<file path="src/rtl/io_channel_pkg.sv">
// ============================================================================
// Module   : io_channel_pkg
// Brief    : Shared FSM states, condition codes and address types for io_channel.
// Revision : 1.0 - initial release
// ============================================================================
`default_nettype none

package io_channel_pkg;

    localparam int ADDR_W = 17;

    typedef logic [32-ADDR_W:31] word_addr_t;
    typedef logic [0:31]         word_t;
    typedef logic [0:3]          cc_t;

    localparam logic [1:0] ST_IDLE  = 2'd0;
    localparam logic [1:0] ST_FETCH = 2'd1;
    localparam logic [1:0] ST_STORE = 2'd2;
    localparam logic [1:0] ST_DRAIN = 2'd3;

    localparam cc_t CC_OK   = 4'b0000;
    localparam cc_t CC_BUSY = 4'b1000;
    localparam cc_t CC_ZERO = 4'b0100;
    localparam cc_t CC_HALT = 4'b0010;

    // Word addresses wrap silently at the top of the 17-bit space.
    function automatic word_addr_t addr_inc(input word_addr_t a);
        return a + word_addr_t'(1);
    endfunction

endpackage

`default_nettype wire

</file>
<file path="src/rtl/io_channel_if.sv">
// ============================================================================
// Module   : io_channel_if
// Brief    : Command, memory-port and device-stream signals of io_channel.
// Revision : 1.0 - initial release
// ============================================================================
`default_nettype none

interface io_channel_if;
    import io_channel_pkg::*;

    logic        sio;
    word_addr_t  sio_addr;
    logic [15:0] sio_count;
    logic        sio_dir;
    logic        hio;
    logic        running;
    cc_t         cc;

    logic        mem_grant;
    word_addr_t  mem_address;
    logic [0:3]  mem_wr_en;
    word_t       mem_data_out;
    word_t       mem_data_in;

    word_t       dev_out_data;
    logic        dev_out_valid;
    logic        dev_out_ready;
    word_t       dev_in_data;
    logic        dev_in_valid;
    logic        dev_in_ready;

    modport master (
        output sio, sio_addr, sio_count, sio_dir, hio,
        output mem_grant, mem_data_in, dev_out_ready, dev_in_data, dev_in_valid,
        input  running, cc, mem_address, mem_wr_en, mem_data_out,
        input  dev_out_data, dev_out_valid, dev_in_ready
    );

    modport slave (
        input  sio, sio_addr, sio_count, sio_dir, hio,
        input  mem_grant, mem_data_in, dev_out_ready, dev_in_data, dev_in_valid,
        output running, cc, mem_address, mem_wr_en, mem_data_out,
        output dev_out_data, dev_out_valid, dev_in_ready
    );

endinterface

`default_nettype wire

</file>
<file path="src/rtl/io_channel_fifo.sv">
// ============================================================================
// Module   : io_channel_fifo
// Brief    : Synchronous word FIFO, registered wrap-bit pointers, flush input.
// Revision : 1.0 - initial release
// ============================================================================
`default_nettype none

module io_channel_fifo #(
    parameter int DEPTH = 4,
    parameter int WIDTH = 32
) (
    input  wire logic             clock,
    input  wire logic             reset,
    input  wire logic             flush_i,
    input  wire logic             push_i,
    input  wire logic [WIDTH-1:0] wdata_i,
    input  wire logic             pop_i,
    output logic      [WIDTH-1:0] rdata_o,
    output logic                  full_o,
    output logic                  empty_o,
    output logic                  last_o
);

    localparam int            PTR_W    = $clog2(DEPTH);
    localparam logic [PTR_W:0] ONE_LEFT = {{PTR_W{1'b0}}, 1'b1};

    logic [WIDTH-1:0] mem_q [DEPTH];
    logic [PTR_W:0]   wr_ptr_q, wr_ptr_d;
    logic [PTR_W:0]   rd_ptr_q, rd_ptr_d;
    logic             do_push;
    logic             do_pop;

    assign empty_o = (wr_ptr_q == rd_ptr_q);
    assign full_o  = (wr_ptr_q[PTR_W] != rd_ptr_q[PTR_W]) &&
                     (wr_ptr_q[PTR_W-1:0] == rd_ptr_q[PTR_W-1:0]);
    assign last_o  = ((wr_ptr_q - rd_ptr_q) == ONE_LEFT);

    // Full gates the push before any same-cycle pop is considered.
    assign do_push = push_i && !full_o && !flush_i;
    assign do_pop  = pop_i && !empty_o && !flush_i;

    assign rdata_o = empty_o ? '0 : mem_q[rd_ptr_q[PTR_W-1:0]];

    always_comb begin
        wr_ptr_d = wr_ptr_q + {{PTR_W{1'b0}}, do_push};
        rd_ptr_d = rd_ptr_q + {{PTR_W{1'b0}}, do_pop};
        if (flush_i) begin
            wr_ptr_d = '0;
            rd_ptr_d = '0;
        end
    end

    always_ff @(posedge clock) begin
        if (!reset) begin
            wr_ptr_q <= '0;
            rd_ptr_q <= '0;
        end else begin
            wr_ptr_q <= wr_ptr_d;
            rd_ptr_q <= rd_ptr_d;
        end
    end

    always_ff @(posedge clock) begin
        if (reset && do_push) begin
            mem_q[wr_ptr_q[PTR_W-1:0]] <= wdata_i;
        end
    end

endmodule

`default_nettype wire

</file>
<file path="src/rtl/io_channel.sv">
// ============================================================================
// Module   : io_channel
// Brief    : Word-block channel between memory and a device stream.
//            Halt I/O support is compiled in with IOC_HALT_EN.
// Revision : 1.0 - initial release
// ============================================================================
`default_nettype none

module io_channel
    import io_channel_pkg::*;
#(
    parameter int FIFO_DEPTH = 4
) (
    input  wire logic clock,
    input  wire logic reset,
    io_channel_if.slave bus
);

    logic [1:0]  state_q, state_d;
    word_addr_t  addr_q, addr_d;
    logic [15:0] count_q, count_d;
    cc_t         cc_q, cc_d;

    logic        halt_req;
    logic        fetch_beat;
    logic        store_open;
    logic        store_beat;
    logic        fifo_full;
    logic        fifo_empty;
    logic        fifo_last;
    logic        fifo_pop;
    word_t       fifo_rdata;

`ifdef IOC_HALT_EN
    assign halt_req = reset && bus.hio && (state_q != ST_IDLE);
`else
    logic unused_hio;
    assign unused_hio = bus.hio;
    assign halt_req   = 1'b0;
`endif

    // Memory beats are qualified by reset so the reset edge never writes.
    assign fetch_beat = reset && !halt_req && (state_q == ST_FETCH) &&
                        bus.mem_grant && !fifo_full && (count_q != 16'd0);
    assign store_open = reset && !halt_req && (state_q == ST_STORE) &&
                        (count_q != 16'd0);
    assign store_beat = bus.dev_in_ready && bus.dev_in_valid;

    assign bus.dev_in_ready  = store_open && bus.mem_grant;
    assign bus.mem_address   = (fetch_beat || store_beat) ? addr_q : '0;
    assign bus.mem_wr_en     = store_beat ? 4'b1111 : 4'b0000;
    assign bus.mem_data_out  = store_beat ? bus.dev_in_data : '0;
    assign bus.dev_out_valid = !fifo_empty;
    assign bus.dev_out_data  = fifo_rdata;
    assign bus.running       = (state_q != ST_IDLE);
    assign bus.cc            = cc_q;

    assign fifo_pop = !fifo_empty && bus.dev_out_ready;

    io_channel_fifo #(
        .DEPTH (FIFO_DEPTH),
        .WIDTH (32)
    ) u_fifo (
        .clock   (clock),
        .reset   (reset),
        .flush_i (halt_req),
        .push_i  (fetch_beat),
        .wdata_i (bus.mem_data_in),
        .pop_i   (fifo_pop),
        .rdata_o (fifo_rdata),
        .full_o  (fifo_full),
        .empty_o (fifo_empty),
        .last_o  (fifo_last)
    );

    always_comb begin
        state_d = state_q;
        addr_d  = addr_q;
        count_d = count_q;
        cc_d    = cc_q;
        case (state_q)
            ST_IDLE: begin
                if (bus.sio) begin
                    addr_d  = bus.sio_addr;
                    count_d = bus.sio_count;
                    if (bus.sio_count == 16'd0) begin
                        cc_d = CC_ZERO;
                    end else begin
                        cc_d    = CC_OK;
                        state_d = bus.sio_dir ? ST_STORE : ST_FETCH;
                    end
                end
            end
            ST_FETCH: begin
                if (fetch_beat) begin
                    addr_d  = addr_inc(addr_q);
                    count_d = count_q - 16'd1;
                    if (count_q == 16'd1) state_d = ST_DRAIN;
                end
            end
            ST_STORE: begin
                if (store_beat) begin
                    addr_d  = addr_inc(addr_q);
                    count_d = count_q - 16'd1;
                    if (count_q == 16'd1) begin
                        state_d = ST_IDLE;
                        cc_d    = CC_OK;
                    end
                end
            end
            ST_DRAIN: begin
                if (fifo_pop && fifo_last) begin
                    state_d = ST_IDLE;
                    cc_d    = CC_OK;
                end
            end
            default: state_d = ST_IDLE;
        endcase
        // A rejected command only reports busy; the transfer keeps going.
        if (bus.sio && (state_q != ST_IDLE)) cc_d = CC_BUSY;
        if (halt_req) begin
            state_d = ST_IDLE;
            count_d = '0;
            cc_d    = CC_HALT;
        end
    end

    always_ff @(posedge clock) begin
        if (!reset) begin
            state_q <= ST_IDLE;
            addr_q  <= '0;
            count_q <= '0;
            cc_q    <= CC_OK;
        end else begin
            state_q <= state_d;
            addr_q  <= addr_d;
            count_q <= count_d;
            cc_q    <= cc_d;
        end
    end

endmodule

`default_nettype wire

</file>
<file path="src/flat_wrapper.sv">
// flat-port wrapper written by rule: the top's interface ports become plain ports
module io_channel_flat import io_channel_pkg::*;
#(
    parameter int FIFO_DEPTH = 4
)
  (clock, reset, bus_sio, bus_sio_addr, bus_sio_count, bus_sio_dir, bus_hio, bus_mem_grant, bus_mem_data_in, bus_dev_out_ready, bus_dev_in_data, bus_dev_in_valid, bus_running, bus_cc, bus_mem_address, bus_mem_wr_en, bus_mem_data_out, bus_dev_out_data, bus_dev_out_valid, bus_dev_in_ready);
  io_channel_if bus_i ();
  input  wire logic clock;
  input  wire logic reset;
  input wire logic [$bits(bus_i.sio)-1:0] bus_sio;
  input wire logic [$bits(bus_i.sio_addr)-1:0] bus_sio_addr;
  input wire logic [$bits(bus_i.sio_count)-1:0] bus_sio_count;
  input wire logic [$bits(bus_i.sio_dir)-1:0] bus_sio_dir;
  input wire logic [$bits(bus_i.hio)-1:0] bus_hio;
  input wire logic [$bits(bus_i.mem_grant)-1:0] bus_mem_grant;
  input wire logic [$bits(bus_i.mem_data_in)-1:0] bus_mem_data_in;
  input wire logic [$bits(bus_i.dev_out_ready)-1:0] bus_dev_out_ready;
  input wire logic [$bits(bus_i.dev_in_data)-1:0] bus_dev_in_data;
  input wire logic [$bits(bus_i.dev_in_valid)-1:0] bus_dev_in_valid;
  output wire logic [$bits(bus_i.running)-1:0] bus_running;
  output wire logic [$bits(bus_i.cc)-1:0] bus_cc;
  output wire logic [$bits(bus_i.mem_address)-1:0] bus_mem_address;
  output wire logic [$bits(bus_i.mem_wr_en)-1:0] bus_mem_wr_en;
  output wire logic [$bits(bus_i.mem_data_out)-1:0] bus_mem_data_out;
  output wire logic [$bits(bus_i.dev_out_data)-1:0] bus_dev_out_data;
  output wire logic [$bits(bus_i.dev_out_valid)-1:0] bus_dev_out_valid;
  output wire logic [$bits(bus_i.dev_in_ready)-1:0] bus_dev_in_ready;
  assign bus_i.sio = bus_sio;
  assign bus_i.sio_addr = bus_sio_addr;
  assign bus_i.sio_count = bus_sio_count;
  assign bus_i.sio_dir = bus_sio_dir;
  assign bus_i.hio = bus_hio;
  assign bus_i.mem_grant = bus_mem_grant;
  assign bus_i.mem_data_in = bus_mem_data_in;
  assign bus_i.dev_out_ready = bus_dev_out_ready;
  assign bus_i.dev_in_data = bus_dev_in_data;
  assign bus_i.dev_in_valid = bus_dev_in_valid;
  assign bus_running = bus_i.running;
  assign bus_cc = bus_i.cc;
  assign bus_mem_address = bus_i.mem_address;
  assign bus_mem_wr_en = bus_i.mem_wr_en;
  assign bus_mem_data_out = bus_i.mem_data_out;
  assign bus_dev_out_data = bus_i.dev_out_data;
  assign bus_dev_out_valid = bus_i.dev_out_valid;
  assign bus_dev_in_ready = bus_i.dev_in_ready;
  io_channel #(.FIFO_DEPTH(FIFO_DEPTH)) u_core (.clock(clock), .reset(reset), .bus(bus_i));
endmodule
</file>
<file path="config.mk">
export PLATFORM = asap7
export DESIGN_NAME = io_channel_flat
export DESIGN_NICKNAME = d
export VERILOG_FILES = /design/src/rtl/io_channel_pkg.sv /design/src/rtl/io_channel_if.sv /design/src/rtl/io_channel_fifo.sv /design/src/rtl/io_channel.sv /design/src/flat_wrapper.sv
export SDC_FILE = /design/constraint.sdc
export NUM_CORES = 1
export LEC_CHECK = 0
export ABC_AREA = 1
export BUFFER_PORTS_ARGS = -buffer_cell BUFx2_ASAP7_75t_R
export CORE_ASPECT_RATIO = 2
export CORE_MARGIN = 1.2
export CORE_UTILIZATION = 57
export CORNER = TC
export CTS_CLUSTER_DIAMETER = 25
export CTS_CLUSTER_SIZE = 8
export DETAILED_ROUTE_END_ITERATION = 12
export PLACE_DENSITY = 0.92
export SETUP_SLACK_MARGIN = 5.0
export SLEW_MARGIN = 20
export SYNTH_ARGS = -nofsm -noshare
export SYNTH_HDL_FRONTEND = slang
export SYNTH_SLANG_ARGS = --single-unit
</file>
<file path="constraint.sdc">
# times in ps, capacitances in fF
create_clock -name clock -period 570 [get_ports clock]
set_input_delay 171 -clock clock [delete_from_list [all_inputs] [get_ports clock]]
set_output_delay 171 -clock clock [all_outputs]
set_load 5 [all_outputs]
</file>
== Word-level counts from Yosys, hierarchy flattened ==
Memory sizes are Yosys's and may differ from the RTL's. A register that Yosys moved wholly into a read port is not among the register bits.
Index checks and enable logic that the tools add are counted.

* Register bits: 45
* Memory bits (writable): 128
* Output and inout bits: 92
* Memories: 1

* $add $sub $neg: 5
* Equality and inequality tests: 19
* Mux-type cells: 31
* Bitwise gates (word level): 1
* Reduce and logical (&&, ||, !) cells: 30

{| class="wikitable"
|+ Memories
! name !! words !! bits a word !! rd ports !! clocked after Yosys merged registers in !! wr ports !! line !! text
|-
| u_core.u_fifo.mem_q || 4 || 32 || 1 || 1 || 1 || io_channel_fifo.sv:27 || <nowiki>logic [WIDTH-1:0] mem_q [DEPTH];</nowiki>
|}

{| class="wikitable"
|+ Operators by type and width
! cell !! count
|-
| 17-bit 2-to-1 mux || 4
|-
| 32-bit 2-to-1 mux || 2
|-
| 17-bit case mux with 3 select lines || 1
|-
| 16-bit 2-to-1 mux || 3
|-
| 16-bit case mux with 3 select lines || 1
|-
| 4-bit 2-to-1 mux || 6
|-
| 2-bit 2-to-1 mux || 9
|-
| 17-bit by 1-bit adder with 17-bit output, second input constant || 1
|-
| 16-bit by 1-bit equality test with 1-bit output, second input constant || 1
|-
| 16-bit logical NOT || 1
|-
| 16-bit nonzero test || 1
|-
| 16-bit by 1-bit subtractor with 16-bit output, second input constant || 1
|-
| 1-bit logical AND || 15
|-
| 4-bit case mux with 3 select lines || 1
|-
| 5-bit AND reduction || 2
|-
| 2-bit inequality test, second input constant || 4
|-
| 2-bit case mux with 4 select lines || 1
|-
| 7-bit AND reduction || 1
|-
| 3-bit by 1-bit adder with 3-bit output || 2
|-
| 2-bit by 1-bit inequality test with 1-bit output, second input constant || 3
|-
| 3-bit by 2-bit inequality test with 1-bit output, second input constant || 2
|-
| 3-bit nonzero test || 2
|-
| 2-bit equality test, second input constant || 2
|-
| 4-bit AND reduction || 1
|-
| 17 further kinds || 19
|}

== Depth between registers and ports, before layout ==
Gate-level depths: netlist (run 1).

* Word-level depth: 9
* Gate-level depth with buffers: 13
* Mapped depth without buffers: 12

== Hierarchy ==
A second synthesis (run 1) with hierarchy kept.

* Cell total of the unflattened synthesis: 1363
* Area, all modules: 163.529 um2

{| class="wikitable"
|+ Modules (own cells, without submodules)
! module !! instances !! cells each !! area each (um2) !! seq. area each (um2)
|-
| io_channel_fifo || 1 || 904 || 112.630 || 39.074
|-
| io_channel || 1 || 459 || 50.899 || 10.789
|}

== Worst setup path after synthesis (run 1) ==
OpenSTA, ideal clock, no wires.

* Path type: input -> output
* Start: in reset
* End: out bus_mem_address[10]
* Arrival time: 393.1 ps
* Slack: 5.9 ps
* Stages on the path: 8
* Path buffers: 2
* Cell sequence: BUFx2 > NAND2x1 > NOR2x1 > OAI21x1 > NOR2x1 > NOR2x1 > BUFx4f > NOR2x1

* Cells in the longest elaborated chain, start to end: 6
* Elaborated cells between the ends (all ways): 10
* Classes of those cells: mux: 1; reduce/logical: 9

{| class="wikitable"
|+ RTL lines
! item !! line !! text
|-
| from (decl) || flat_wrapper.sv:9 || <nowiki>input wire logic reset;</nowiki>
|-
| 1-bit logical AND (on tied branches) (2 in series) || io_channel.sv:43, io_channel.sv:45 ||
|-
| 1-bit logical AND (on tied branches) || io_channel.sv:44, io_channel.sv:49 ||
|-
| 1-bit logical AND (on tied branches) || io_channel.sv:44, io_channel.sv:47 ||
|-
| 1-bit logical OR * || io_channel.sv:50 || <nowiki>assign bus.mem_address = (fetch_beat || store_beat) ? addr_q : '0;</nowiki>
|-
| 17-bit 2-to-1 mux * || io_channel.sv:50 ||
|-
| to (decl) || flat_wrapper.sv:22 || <nowiki>output wire logic [$bits(bus_i.mem_address)-1:0] bus_mem_address;</nowiki>
|}

Mark *: on every way between the ends. The rest lies on a longest branch, timed or not.

== Worst setup path after layout (run 1) ==
* Start: reg u_core.count_q[1]
* End: out bus_mem_address[10]

* Cells in the longest elaborated chain, start to end: 6
* Elaborated cells between the ends (all ways): 7
* Classes of those cells: mux: 1; reduce/logical: 6

{| class="wikitable"
|+ RTL lines
! item !! line !! text
|-
| from (decl) || io_channel.sv:21 || <nowiki>logic [15:0] count_q, count_d;</nowiki>
|-
| from (signal assigned) || io_channel.sv:137 || <nowiki>count_q <= count_d;</nowiki>
|-
| 16-bit nonzero test * || io_channel.sv:44, io_channel.sv:46 ||
|-
| 1-bit logical AND || io_channel.sv:45 || <nowiki>assign store_open = reset && !halt_req && (state_q == ST_STORE) &&</nowiki>
|-
| 1-bit logical AND || io_channel.sv:49 || <nowiki>assign bus.dev_in_ready = store_open && bus.mem_grant;</nowiki>
|-
| 1-bit logical AND || io_channel.sv:47 || <nowiki>assign store_beat = bus.dev_in_ready && bus.dev_in_valid;</nowiki>
|-
| 1-bit logical OR * || io_channel.sv:50 ||
|-
| 17-bit 2-to-1 mux * || io_channel.sv:50 ||
|}

Marked as above.

==> results of run 1 <==
## synthesized netlist by cell type (all sizes together)
cell type | n | share of area, %
AND2 | 59 | 3.7
AO21 | 167 | 10
DFFHQN | 171 | 35
NAND3 | 8 | 0.98
NOR3 | 3 | 0.33
OAI22 | 2 | 0.20
AND3 | 10 | 0.61
OR3 | 1 | 0.061
AOI21 | 39 | 3.2
AND4 | 2 | 0.14
NAND2 | 53 | 3.5
FA | 1 | 0.14
OA22 | 1 | 0.10
OA21 | 173 | 12
TIELO | 1 | 0.030
NOR2 | 220 | 14
XOR2 | 15 | 1.7
BUF | 78 | 4.8
OAI21 | 38 | 3.1
INV | 212 | 6.5
AOI22 | 1 | 0.10
XNOR2 | 3 | 0.33
## final cells by class
type | count | area [um2] | share of cell area, %
tie cells | 2 | 0.0875 | 0.0523
flip-flops and latches | 171 | 50.0 | 29.9
multi-input cells | 796 | 78.0 | 46.6
repair buffers | 223 | 17.2 | 10.3
clock buffers | 22 | 6.47 | 3.87
inverters | 212 | 9.39 | 5.61
well taps | 164 | 4.78 | 2.86
clock inverters | 10 | 1.50 | 0.897
## per-stage QoR
stage / utilization (%) / cells / total power [mW]
floorplan: - / 1259 / 1.06
global placement: 63.9 / 1557 / 1.11
detailed placement: 63.9 / 1557 / 1.12
CTS: 67.2 / 1589 / 1.53
global route: 67.6 / 1600 / 1.59
finish: 67.6 / 1600 / 1.55
## where the power goes
part / switching (mW) / internal (mW) / leakage [nW]
registers: 0.0559 / 0.484 / 38.4
logic: 0.317 / 0.271 / 114
clock network: 0.165 / 0.253 / 11.6
total: 0.538 / 1.01 / 164
## flip-flops by register name (all words and copies together), names as in the netlist
signal / cells
u_core.state_q: 2
u_core.count_q: 16
u_core.u_fifo.wr_ptr_q: 3
u_core.u_fifo.rd_ptr_q: 3
u_core.addr_q: 17
u_core.u_fifo.mem_q: 128
u_core.bus.cc: 2
## critical path: cells and delay by family (launching register included)
kind          cells  cell delay [ps]
flops             1               72
buf+inv           2               58
simple gates      7              160
## cell usage in the layout (no fill, tap or decap), types with 2 or more instances in the layout
master,netlist,routed
NOR2x1,215,214
AND2x4,2,2
OAI21x1,38,38
NOR2x2,5,6
INVx1,208,207
XNOR2x2,3,3
AND2x2,57,57
BUFx16f,0,16
XOR2x2,15,15
OA21x2,173,173
DFFHQNx2,0,8
NOR3x1,3,3
OAI22x1,2,2
NAND2x2,8,9
AOI21x1,39,39
BUFx10,0,3
TIELOx1,1,2
NAND3x1,7,7
INVx6,0,3
DFFHQNx1,171,163
BUFx3,8,22
AND3x1,10,10
INVx5,0,4
INVx3,0,2
NAND2x1,45,44
AND4x1,2,2
AO21x1,167,167
INVx2,3,3
BUFx6f,11,8
BUFx2,52,193
## final timing paths
path	endpoint	slack, ps	cells past startpoint	from
min reg2reg	u_core.count_q[3]	65	1	u_core.count_q[3]
max reg2reg	u_core.state_q[0]	167	11	u_core.u_fifo.rd_ptr_q[0]
min	u_core.count_q[3]	65	1	u_core.count_q[3]
max	bus_mem_address[10]	16	9	u_core.count_q[1]
## timing repair
action                                 4_1_cts  5_1_grt
resized for setup                            0       10
setup endpoints to repair                    0       49
endpoints found under the hold margin        0        0
setup buffers                                0       11
## logic make-up (layout without fill, tap and decap cells)
| kind of cell | count (synthesis) | in the layout |
|---|---|---|
| AOI/OAI and AO/OA | 421 | 421 |
| xor gates and xnor gates | 18 | 18 |
| adders and majority gates | 1 | 1 |
| buffers and inverters | 290 | 467 |
| DFF | 171 | 171 |
| other | 1 | 2 |
| and+or+nand+nor | 356 | 356 |
## metal layers
layer	vias up	share of wire [%]	GRT usage [%]	routed length, um
M5	0	3.9	3.40	113
M4	103	11	3.86	325
M7	-	0	0	0
M3	572	54	24.2	1580
M2	5445	31	19.9	910
M1	4271	-	-	-
M6	0	0	0	0
==> run metrics, run 1 <==
outcome=completed; Post-Route Skew=8.96 ps; GRT Util Overall=10.7%; CP endpoint kind=primary output; Final Instance Area=167 um2; Synth warnings=1; final setup fails=0; sequential share of the synthesized area=34.6%; Worst-Margin Slew=226 ps; Core Box Area=247 um2; min cycle time layout=554 ps; Yosys reg bits=171; vias in the first global route=10.2k; Critical Path AT=383 ps; CP Cell Sequence=NAND2x2 -> NOR2x2 -> NAND2x2 -> NOR2x2 -> NOR2x2 -> NOR2x1 -> BUFx6f -> NOR2x1 -> BUFx2; post-route setup slack=16.2 ps; Placer Congestion=0.551; largest family of logic cells by synthesized area=compound AO/OA/AOI/OAI gates; class of the most critical setup path=register to primary output; ANT nets after route=0; MaxCap Viol Count=0; CTS Root Cell=BUFx8; share of cells above drive strength 1=37.3%; DR pass1 iterations=4; Max Clk Rate=1810 MHz; drt drc=0; WHS=64.8 ps; total number of H-tree levels=4; global-route wire length before repair=4.72 mm; CP max-delay cell=DFFHQNx2; hold crit path type=register to register; Lkg Pwr=164 nW; Mapped Cells=1258; gr ovfl total=0; Ant. Diodes=0; die width=13.6 um; area of the die=339 um2; # fillers=1227; initial core utilization=58.2%; Clock Pin Slew Worst Setup and Hold Paths=15 ps; XOR/XNOR Fraction of Synth Area=2.00%; CP startpoint kind=register; Post-Synthesis Cell Area=144 um2; largest net degree at the start of global routing=65; Routed WL=2.93 mm; maximum fanout along the worst path=17; placed cell areas=158 um2; row count=82; worst path required time=399 ps; Compound-Gate Fraction of Synth Area=29.0%; cell mode on critical path=NOR2x2; Fin. Hold Viols=0; max-slew violation count=0; clock sink count=171; setup TNS=0 ps; die outline height=24.9 um; Netlist cell types=32; RSZ-0062 raised after global routing=no; DR vias/cell=6.49; # port buffers=193; CP peak stage delay=72 ps; hpwl dp=2.10 mm; clock buffer depth=2; Worst-Skew Late Latency=82 ps; Syn Area/Cell=0.115 um2; initial DRC count=176; hold buffer count at CTS=0; maximum vdd drop=7.51 mV; vias=10.4k; Slew Limit Headroom=29.3%; drt wl/cell=1.83 um; Place WS=28.9 ps; Num CTS Buffers=17; Synth-to-Final Area Change=16.2%; PwrDens=9230 nW/um2; nets@finish=1529; Simple-Gate Fraction of Synth Area=22.9%; post-route clock period utilization=97.2%; adder-cell share of the synthesized area=0.142%; # IOs=197; CTS tree=built
Note: power is estimated with default switching activity, not from simulation.
==> run 2, diff against run 1 <==
--- a/config.mk
+++ b/config.mk
@@ -9,7 +9,7 @@
 export BUFFER_PORTS_ARGS = -buffer_cell BUFx2_ASAP7_75t_R
 export CORE_ASPECT_RATIO = 2
 export CORE_MARGIN = 1.2
-export CORE_UTILIZATION = 57
+export CORE_UTILIZATION = 58
 export CORNER = TC
 export CTS_CLUSTER_DIAMETER = 25
 export CTS_CLUSTER_SIZE = 8
@@ -19,4 +19,6 @@
 export SLEW_MARGIN = 20
 export SYNTH_ARGS = -nofsm -noshare
 export SYNTH_HDL_FRONTEND = slang
+export SYNTH_HIERARCHICAL = 1
+export SYNTH_MINIMUM_KEEP_SIZE = 0
 export SYNTH_SLANG_ARGS = --single-unit
==> run 2 against run 1 <==
Against the previous run:
- worst setup slack better by 0.93 ps
- flip-flop and latch count unchanged
- critical endpoint is now bus_mem_address[2]
- cell count is 6.3% higher
- power fell by 6.3%
- core utilization fell by 0.52 points
- critical path depth is the same
- global-route usage grew 1.0 points
- largest power group is now registers
- fmax up 0.17%
- clock-buffer cell count up 2
==> run metrics, run 2 <==
commonest cells after routing, fill and taps aside=195 x BUFx2, 168 x DFFHQNx1, 160 x NAND2x1, 147 x INVx1, 136 x AO21x1; CP Cell Sequence=XNOR2x2 -> NAND2x1 -> NOR2x1 -> OR4x1 -> NOR2x1 -> AO21x1 -> BUFx6f -> AND2x2 -> BUFx2; vias in the first global route=11.5k; ANT nets after route=0; outcome=completed; initial core utilization=58.9%; hold buffer count at CTS=0; DR WL M3=2.03 mm; vias=11.8k; gr ovfl total=0; Tot Pwr=1.45 mW; post-synthesis async set-or-reset flop share=0%; FF-to-FF End=u_core/u_fifo/mem_q[0][5]; count leader, synth=DFFHQNx1; RSZ-0062 raised after global routing=no; Fin. Hold Viols=0; Hold EP=u_core/count_q[3]; PwrDens=7770 nW/um2; setup TNS=0 ps; top cell type's share of synthesized area=30.5%; nets@finish=1620; max reg flops=128; CP startpoint kind=register; share of cells above drive strength 1=34.5%; clock buffer depth=2; drt wl/cell=2.12 um; maximum vdd drop=3.14 mV; hold crit path type=register to register; initial DRC count=219; Synth-to-Final Area Change=14.0%; r2r setup slk=114 ps; post-route clock period utilization=97.0%; die width=14.3 um; Core Box Area=278 um2; worst reg2reg startpoint=u_core/u_fifo/rd_ptr_q[0]; Post-Synthesis Cell Area=164 um2; class of the most critical setup path=register to primary output; R2R depth=11; worst path required time=399 ps; most common cell after layout, fill and taps aside=BUFx2; Syn Area/Cell=0.120 um2; Synth warnings=34; clock sink count=171; Post-synth top cells=171 x DFFHQNx1, 160 x NAND2x1, 152 x INVx1, 136 x AO21x1, 105 x OA21x2; maximum fanout along the worst path=17; Placer Congestion=0.556; # fillers=1399; largest net degree at the start of global routing=65; global-route wire length before repair=5.66 mm; Yosys reg bits=171; area of the die=373 um2; Hold Crit Depth=1; Netlist cell types=36; DRT M2 WL=1.16 mm; Routed WL=3.61 mm; min cycle time layout=553 ps; highest routing layer actually used=M5; main area contributors after synthesis=DFFHQNx1 30%, NAND2x1 8.6%, AO21x1 7.3%; Num CTS Buffers=17; Clock Pin Slew Worst Setup and Hold Paths=14 ps; drt drc=0; # IOs=197; CP peak stage delay=65 ps; CTS Root Cell=BUFx8; die outline height=26.1 um; Max Clk Rate=1810 MHz; CP max-delay cell=DFFHQNx2; row count=87; Worst-Margin Slew=179 ps; Slew Limit Headroom=44.0%; final setup fails=0; hpwl dp=2.60 mm; CP endpoint kind=primary output; Critical Path AT=382 ps; DR pass1 iterations=4; cell mode on critical path=NOR2x1; ys flop type=DFFHQNx1; Mapped Cells=1363; sequential share of the synthesized area=30.5%; DR vias/cell=6.96; Hold Startpoint=u_core/count_q[3]; Post-Route Skew=8.45 ps; CTS tree=built; GRT Util Overall=11.7%; Ant. Diodes=0; area leader, netlist=DFFHQNx1; M4 wire length=344 um; total number of H-tree levels=4; Lkg Pwr=178 nW; Worst-Skew Late Latency=81 ps; # port buffers=193; MaxCap Viol Count=0; max-slew violation count=0
run 2: kinds of logic after synthesis:
kind of cell | count (synthesis) | synth area share [%]
xor+xnor | 21 | 2.07
flops | 171 | 30.5
compound gates | 412 | 26.0
buf+inv | 261 | 9.69
other cells | 1 | 0.0267
simple gates | 496 | 31.6
fa+ha+maj | 1 | 0.125
run 2: how the worst max path moves through the flow:
stage	cells after the start	endpoint	slack, ps	startpoint
6_report	9	bus_mem_address[2]	17	u_core/u_fifo/rd_ptr_q[0]
5_1_grt	9	bus_mem_address[2]	4	u_core/u_fifo/rd_ptr_q[0]
4_1_cts	7	bus_dev_out_data[22]	9	u_core/u_fifo/rd_ptr_q[0]
3_5_place_dp	8	bus_mem_address[2]	28	reset
3_3_place_gp	8	bus_mem_address[2]	30	reset
2_1_floorplan	7	bus_mem_address[10]	6	reset
run 2: power breakdown:
group	total [mW]	internal (mW)	switching [mW]	leakage (nW)
Sequential	0.525	0.470	0.0548	37.8
Combinational	0.503	0.210	0.293	129
Clock	0.421	0.258	0.162	11.5
Total	1.45	0.939	0.509	178
run 2: final cells by class:
cell class	count	area, um2	share of cell area [%]
multi-input combinational	930	97.8	52.4
sequential	171	49.9	26.8
timing repair buffer	233	18.3	9.81
inverter	157	7.04	3.78
clock inverter	8	1.43	0.766
clock buffer	24	6.77	3.63
tie	4	0.175	0.0938
tap	174	5.07	2.72
run 2: worst max-delay path: cells and delay by family, from the launching register on:
kind | cells | cell delay, ps
buffers and inverters | 2 | 50
AO/OA/AOI/OAI | 1 | 21
XOR/XNOR | 1 | 40
AND/OR/NAND/NOR | 5 | 121
flip-flops | 1 | 65
run 2: through the flow:
stage	setup WS (ps)	std cells	hold slack, ps	utilization, %	area (um2)
after floorplan	6.22	1366	55.4	-	164
after global placement	29.7	1667	56.8	64.1	178
after detailed placement	27.7	1667	58.6	64.1	178
after CTS	8.91	1699	58.6	67.0	186
after global routing	4.00	1701	61.4	67.1	186
final	17.1	1701	58.8	67.1	186
run 2: per-layer routing:
| metal | track usage [%] | vias up |
|---|---|---|
| M1 | - | 4706 |
| M2 | 22.3 | 6380 |
| M3 | 27.9 | 684 |
| M4 | 3.22 | 69 |
| M5 | 2.46 | 0 |
| M6 | 0 | 0 |
| M7 | 0 | - |
run 2: what timing repair did:
item / 4_1_cts / 5_1_grt
endpoints found under the setup margin: 15 / 37
pin swaps: 0 / 1
setup buffers: 0 / 2
resized for setup: 1 / 2
==> run 3, diff against run 2 <==
--- a/config.mk
+++ b/config.mk
@@ -7,9 +7,11 @@
 export LEC_CHECK = 0
 export ABC_AREA = 1
 export BUFFER_PORTS_ARGS = -buffer_cell BUFx2_ASAP7_75t_R
+export CELL_PAD_IN_SITES_DETAIL_PLACEMENT = 1
+export CELL_PAD_IN_SITES_GLOBAL_PLACEMENT = 1
 export CORE_ASPECT_RATIO = 2
 export CORE_MARGIN = 1.2
-export CORE_UTILIZATION = 58
+export CORE_UTILIZATION = 45
 export CORNER = TC
 export CTS_CLUSTER_DIAMETER = 25
 export CTS_CLUSTER_SIZE = 8
==> run 3 against run 2 <==
Against the previous run:
- fmax is 1.2% lower
- sequential share of layout area shrank 0.22 points
- flip-flop and latch count is the same
- first-iteration DRC count is 12% lower
==> run metrics, run 3 (synthesized netlist as in run 2, its figures left out) <==
outcome=completed; MaxCap Viol Count=0; # IOs=197; maximum vdd drop=3.60 mV; Pint=0.913 mW; hpwl dp=2.87 mm; post-route clock period utilization=98.2%; max reg flops=128; Slew Limit Headroom=41.1%; Clock Power Share=28.6%; ANT nets after route=0; cell mode on critical path=BUFx2; Reg area=49.9 um2; sw frac=37.4%; CP startpoint kind=input port; CP delay by family, top=buffers and inverters; nets@finish=1622; row count=99; CTS tree=built; initial core utilization=45.7%; CP peak stage delay=45 ps; # port buffers=193; RSZ-0062 raised after global routing=no; clock buffer depth=2; vias=12.0k; combinational share of power=35.4%; vias in the first global route=12.1k; share of cells above drive strength 1=34.7%; Routed WL=4.13 mm; Place WS=7.64 ps; Num CTS Buffers=17; Final Instance Area=188 um2; CP endpoint kind=primary output; clock sink count=171; drt drc=0; Reg power frac=36.0%; commonest cells after routing, fill and taps aside=193 x BUFx2, 167 x DFFHQNx1, 159 x NAND2x1, 147 x INVx1, 136 x AO21x1; Max Clk Rate=1790 MHz; min cycle time layout=560 ps; Post-Route Skew=9.37 ps; Lkg Pwr=178 nW; gr ovfl total=0; global-route wire length before repair=6.31 mm; setup TNS=0 ps; CP Cell Sequence=BUFx2 -> INVx1 -> OR4x1 -> NOR2x1 -> AO21x1 -> BUFx4f -> AND2x2 -> BUFx2; Worst-Margin Slew=189 ps; # fillers=2534; final setup fails=0; Fin. Hold Viols=0; Ant. Diodes=0; area of the die=466 um2; Placer Congestion=0.546; drt wl/cell=2.39 um; hold buffer count at CTS=0; CP max-delay cell=OR4x1; total number of H-tree levels=4; placed cell areas=178 um2; Synth-to-Final Area Change=15.0%; max-slew violation count=0; die outline height=29.4 um; maximum fanout along the worst path=17; class of the most critical setup path=input port to primary output; Core Box Area=358 um2; WHS=60.1 ps; DR vias/cell=6.96; area of the multi-input gates=97.8 um2; CTS Root Cell=BUFx8; worst path required time=399 ps; GRT Util Overall=10.6%; sw power=0.545 mW; largest net degree at the start of global routing=68; Clock Pin Slew Worst Setup and Hold Paths=14 ps; PwrDens=7760 nW/um2; Critical Path AT=389 ps; Worst-Skew Late Latency=83 ps; most common cell after layout, fill and taps aside=BUFx2; initial DRC count=193; hold crit path type=register to register; post-route setup slack=10.3 ps; DR pass1 iterations=4; Buf/Inv on CP=4; die width=15.9 um
-- run 3: layout make-up --
cell class                 count  share of cell area [%]
sequential                   171                    26.5
clock buffer                  18                    2.93
tap                          198                    3.07
clock inverter                14                    1.73
timing repair buffer         235                    9.86
inverter                     157                    3.74
multi-input combinational    930                    52.0
tie                            4                  0.0930
-- run 3: power by group through the flow --
stage               Clock, mW  Combinational [mW]  Sequential (mW)
floorplan                   0               0.456            0.526
global placement            0               0.493            0.534
detailed placement          0               0.504            0.537
CTS                     0.419               0.508            0.526
global route            0.431               0.541            0.528
finish                  0.417               0.517            0.525
-- run 3: what timing repair did --
item,CTS,global route
endpoints found under the hold margin,0,0
setup buffers,4,9
setup endpoints to repair,17,30
gates resized for setup,3,3
pin swaps,0,0
-- run 3: worst register-to-register path: stages, from the launching register on --
cell	delay, ps
DFFHQNx2	58
XNOR2x2	38
NAND2x1	20
NOR2x1	14
OR4x1	46
NOR2x1	17
BUFx3	20
NAND2x1	12
AOI21x1	39
NAND2x2	38
INVx2	70
AO21x1	53
NAND2x1	12
-- run 3: final timing paths --
kind	start	to	slack, ps	depth (start not counted)
worst max-delay path	reset	bus_mem_address[4]	10	8
worst min-delay path	u_core/addr_q[6]	u_core/addr_q[6]	60	1
worst max register to register	u_core/u_fifo/rd_ptr_q[0]	u_core/u_fifo/mem_q[0][30]	124	12
worst min register to register	u_core/addr_q[6]	u_core/addr_q[6]	60	1
-- run 3: through the flow --
step | power, mW | utilization, % | std cells
6_report | 1.46 | 52.5 | 1727
5_1_grt | 1.50 | 52.5 | 1727
4_1_cts | 1.45 | 52.3 | 1718
3_5_place_dp | 1.04 | 49.7 | 1682
3_3_place_gp | 1.03 | 49.7 | 1682
2_1_floorplan | 0.982 | - | 1366
-- run 3: layer usage --
| metal | up-vias | routed length, um | GRT usage, % |
|---|---|---|---|
| M1 | 4710 | - | - |
| M2 | 6630 | 1350 | 20.0 |
| M3 | 638 | 2310 | 25.5 |
| M4 | 45 | 418 | 3.29 |
| M5 | 2 | 51 | 1.79 |
| M6 | 0 | 0 | 0 |
| M7 | - | 0 | 0 |
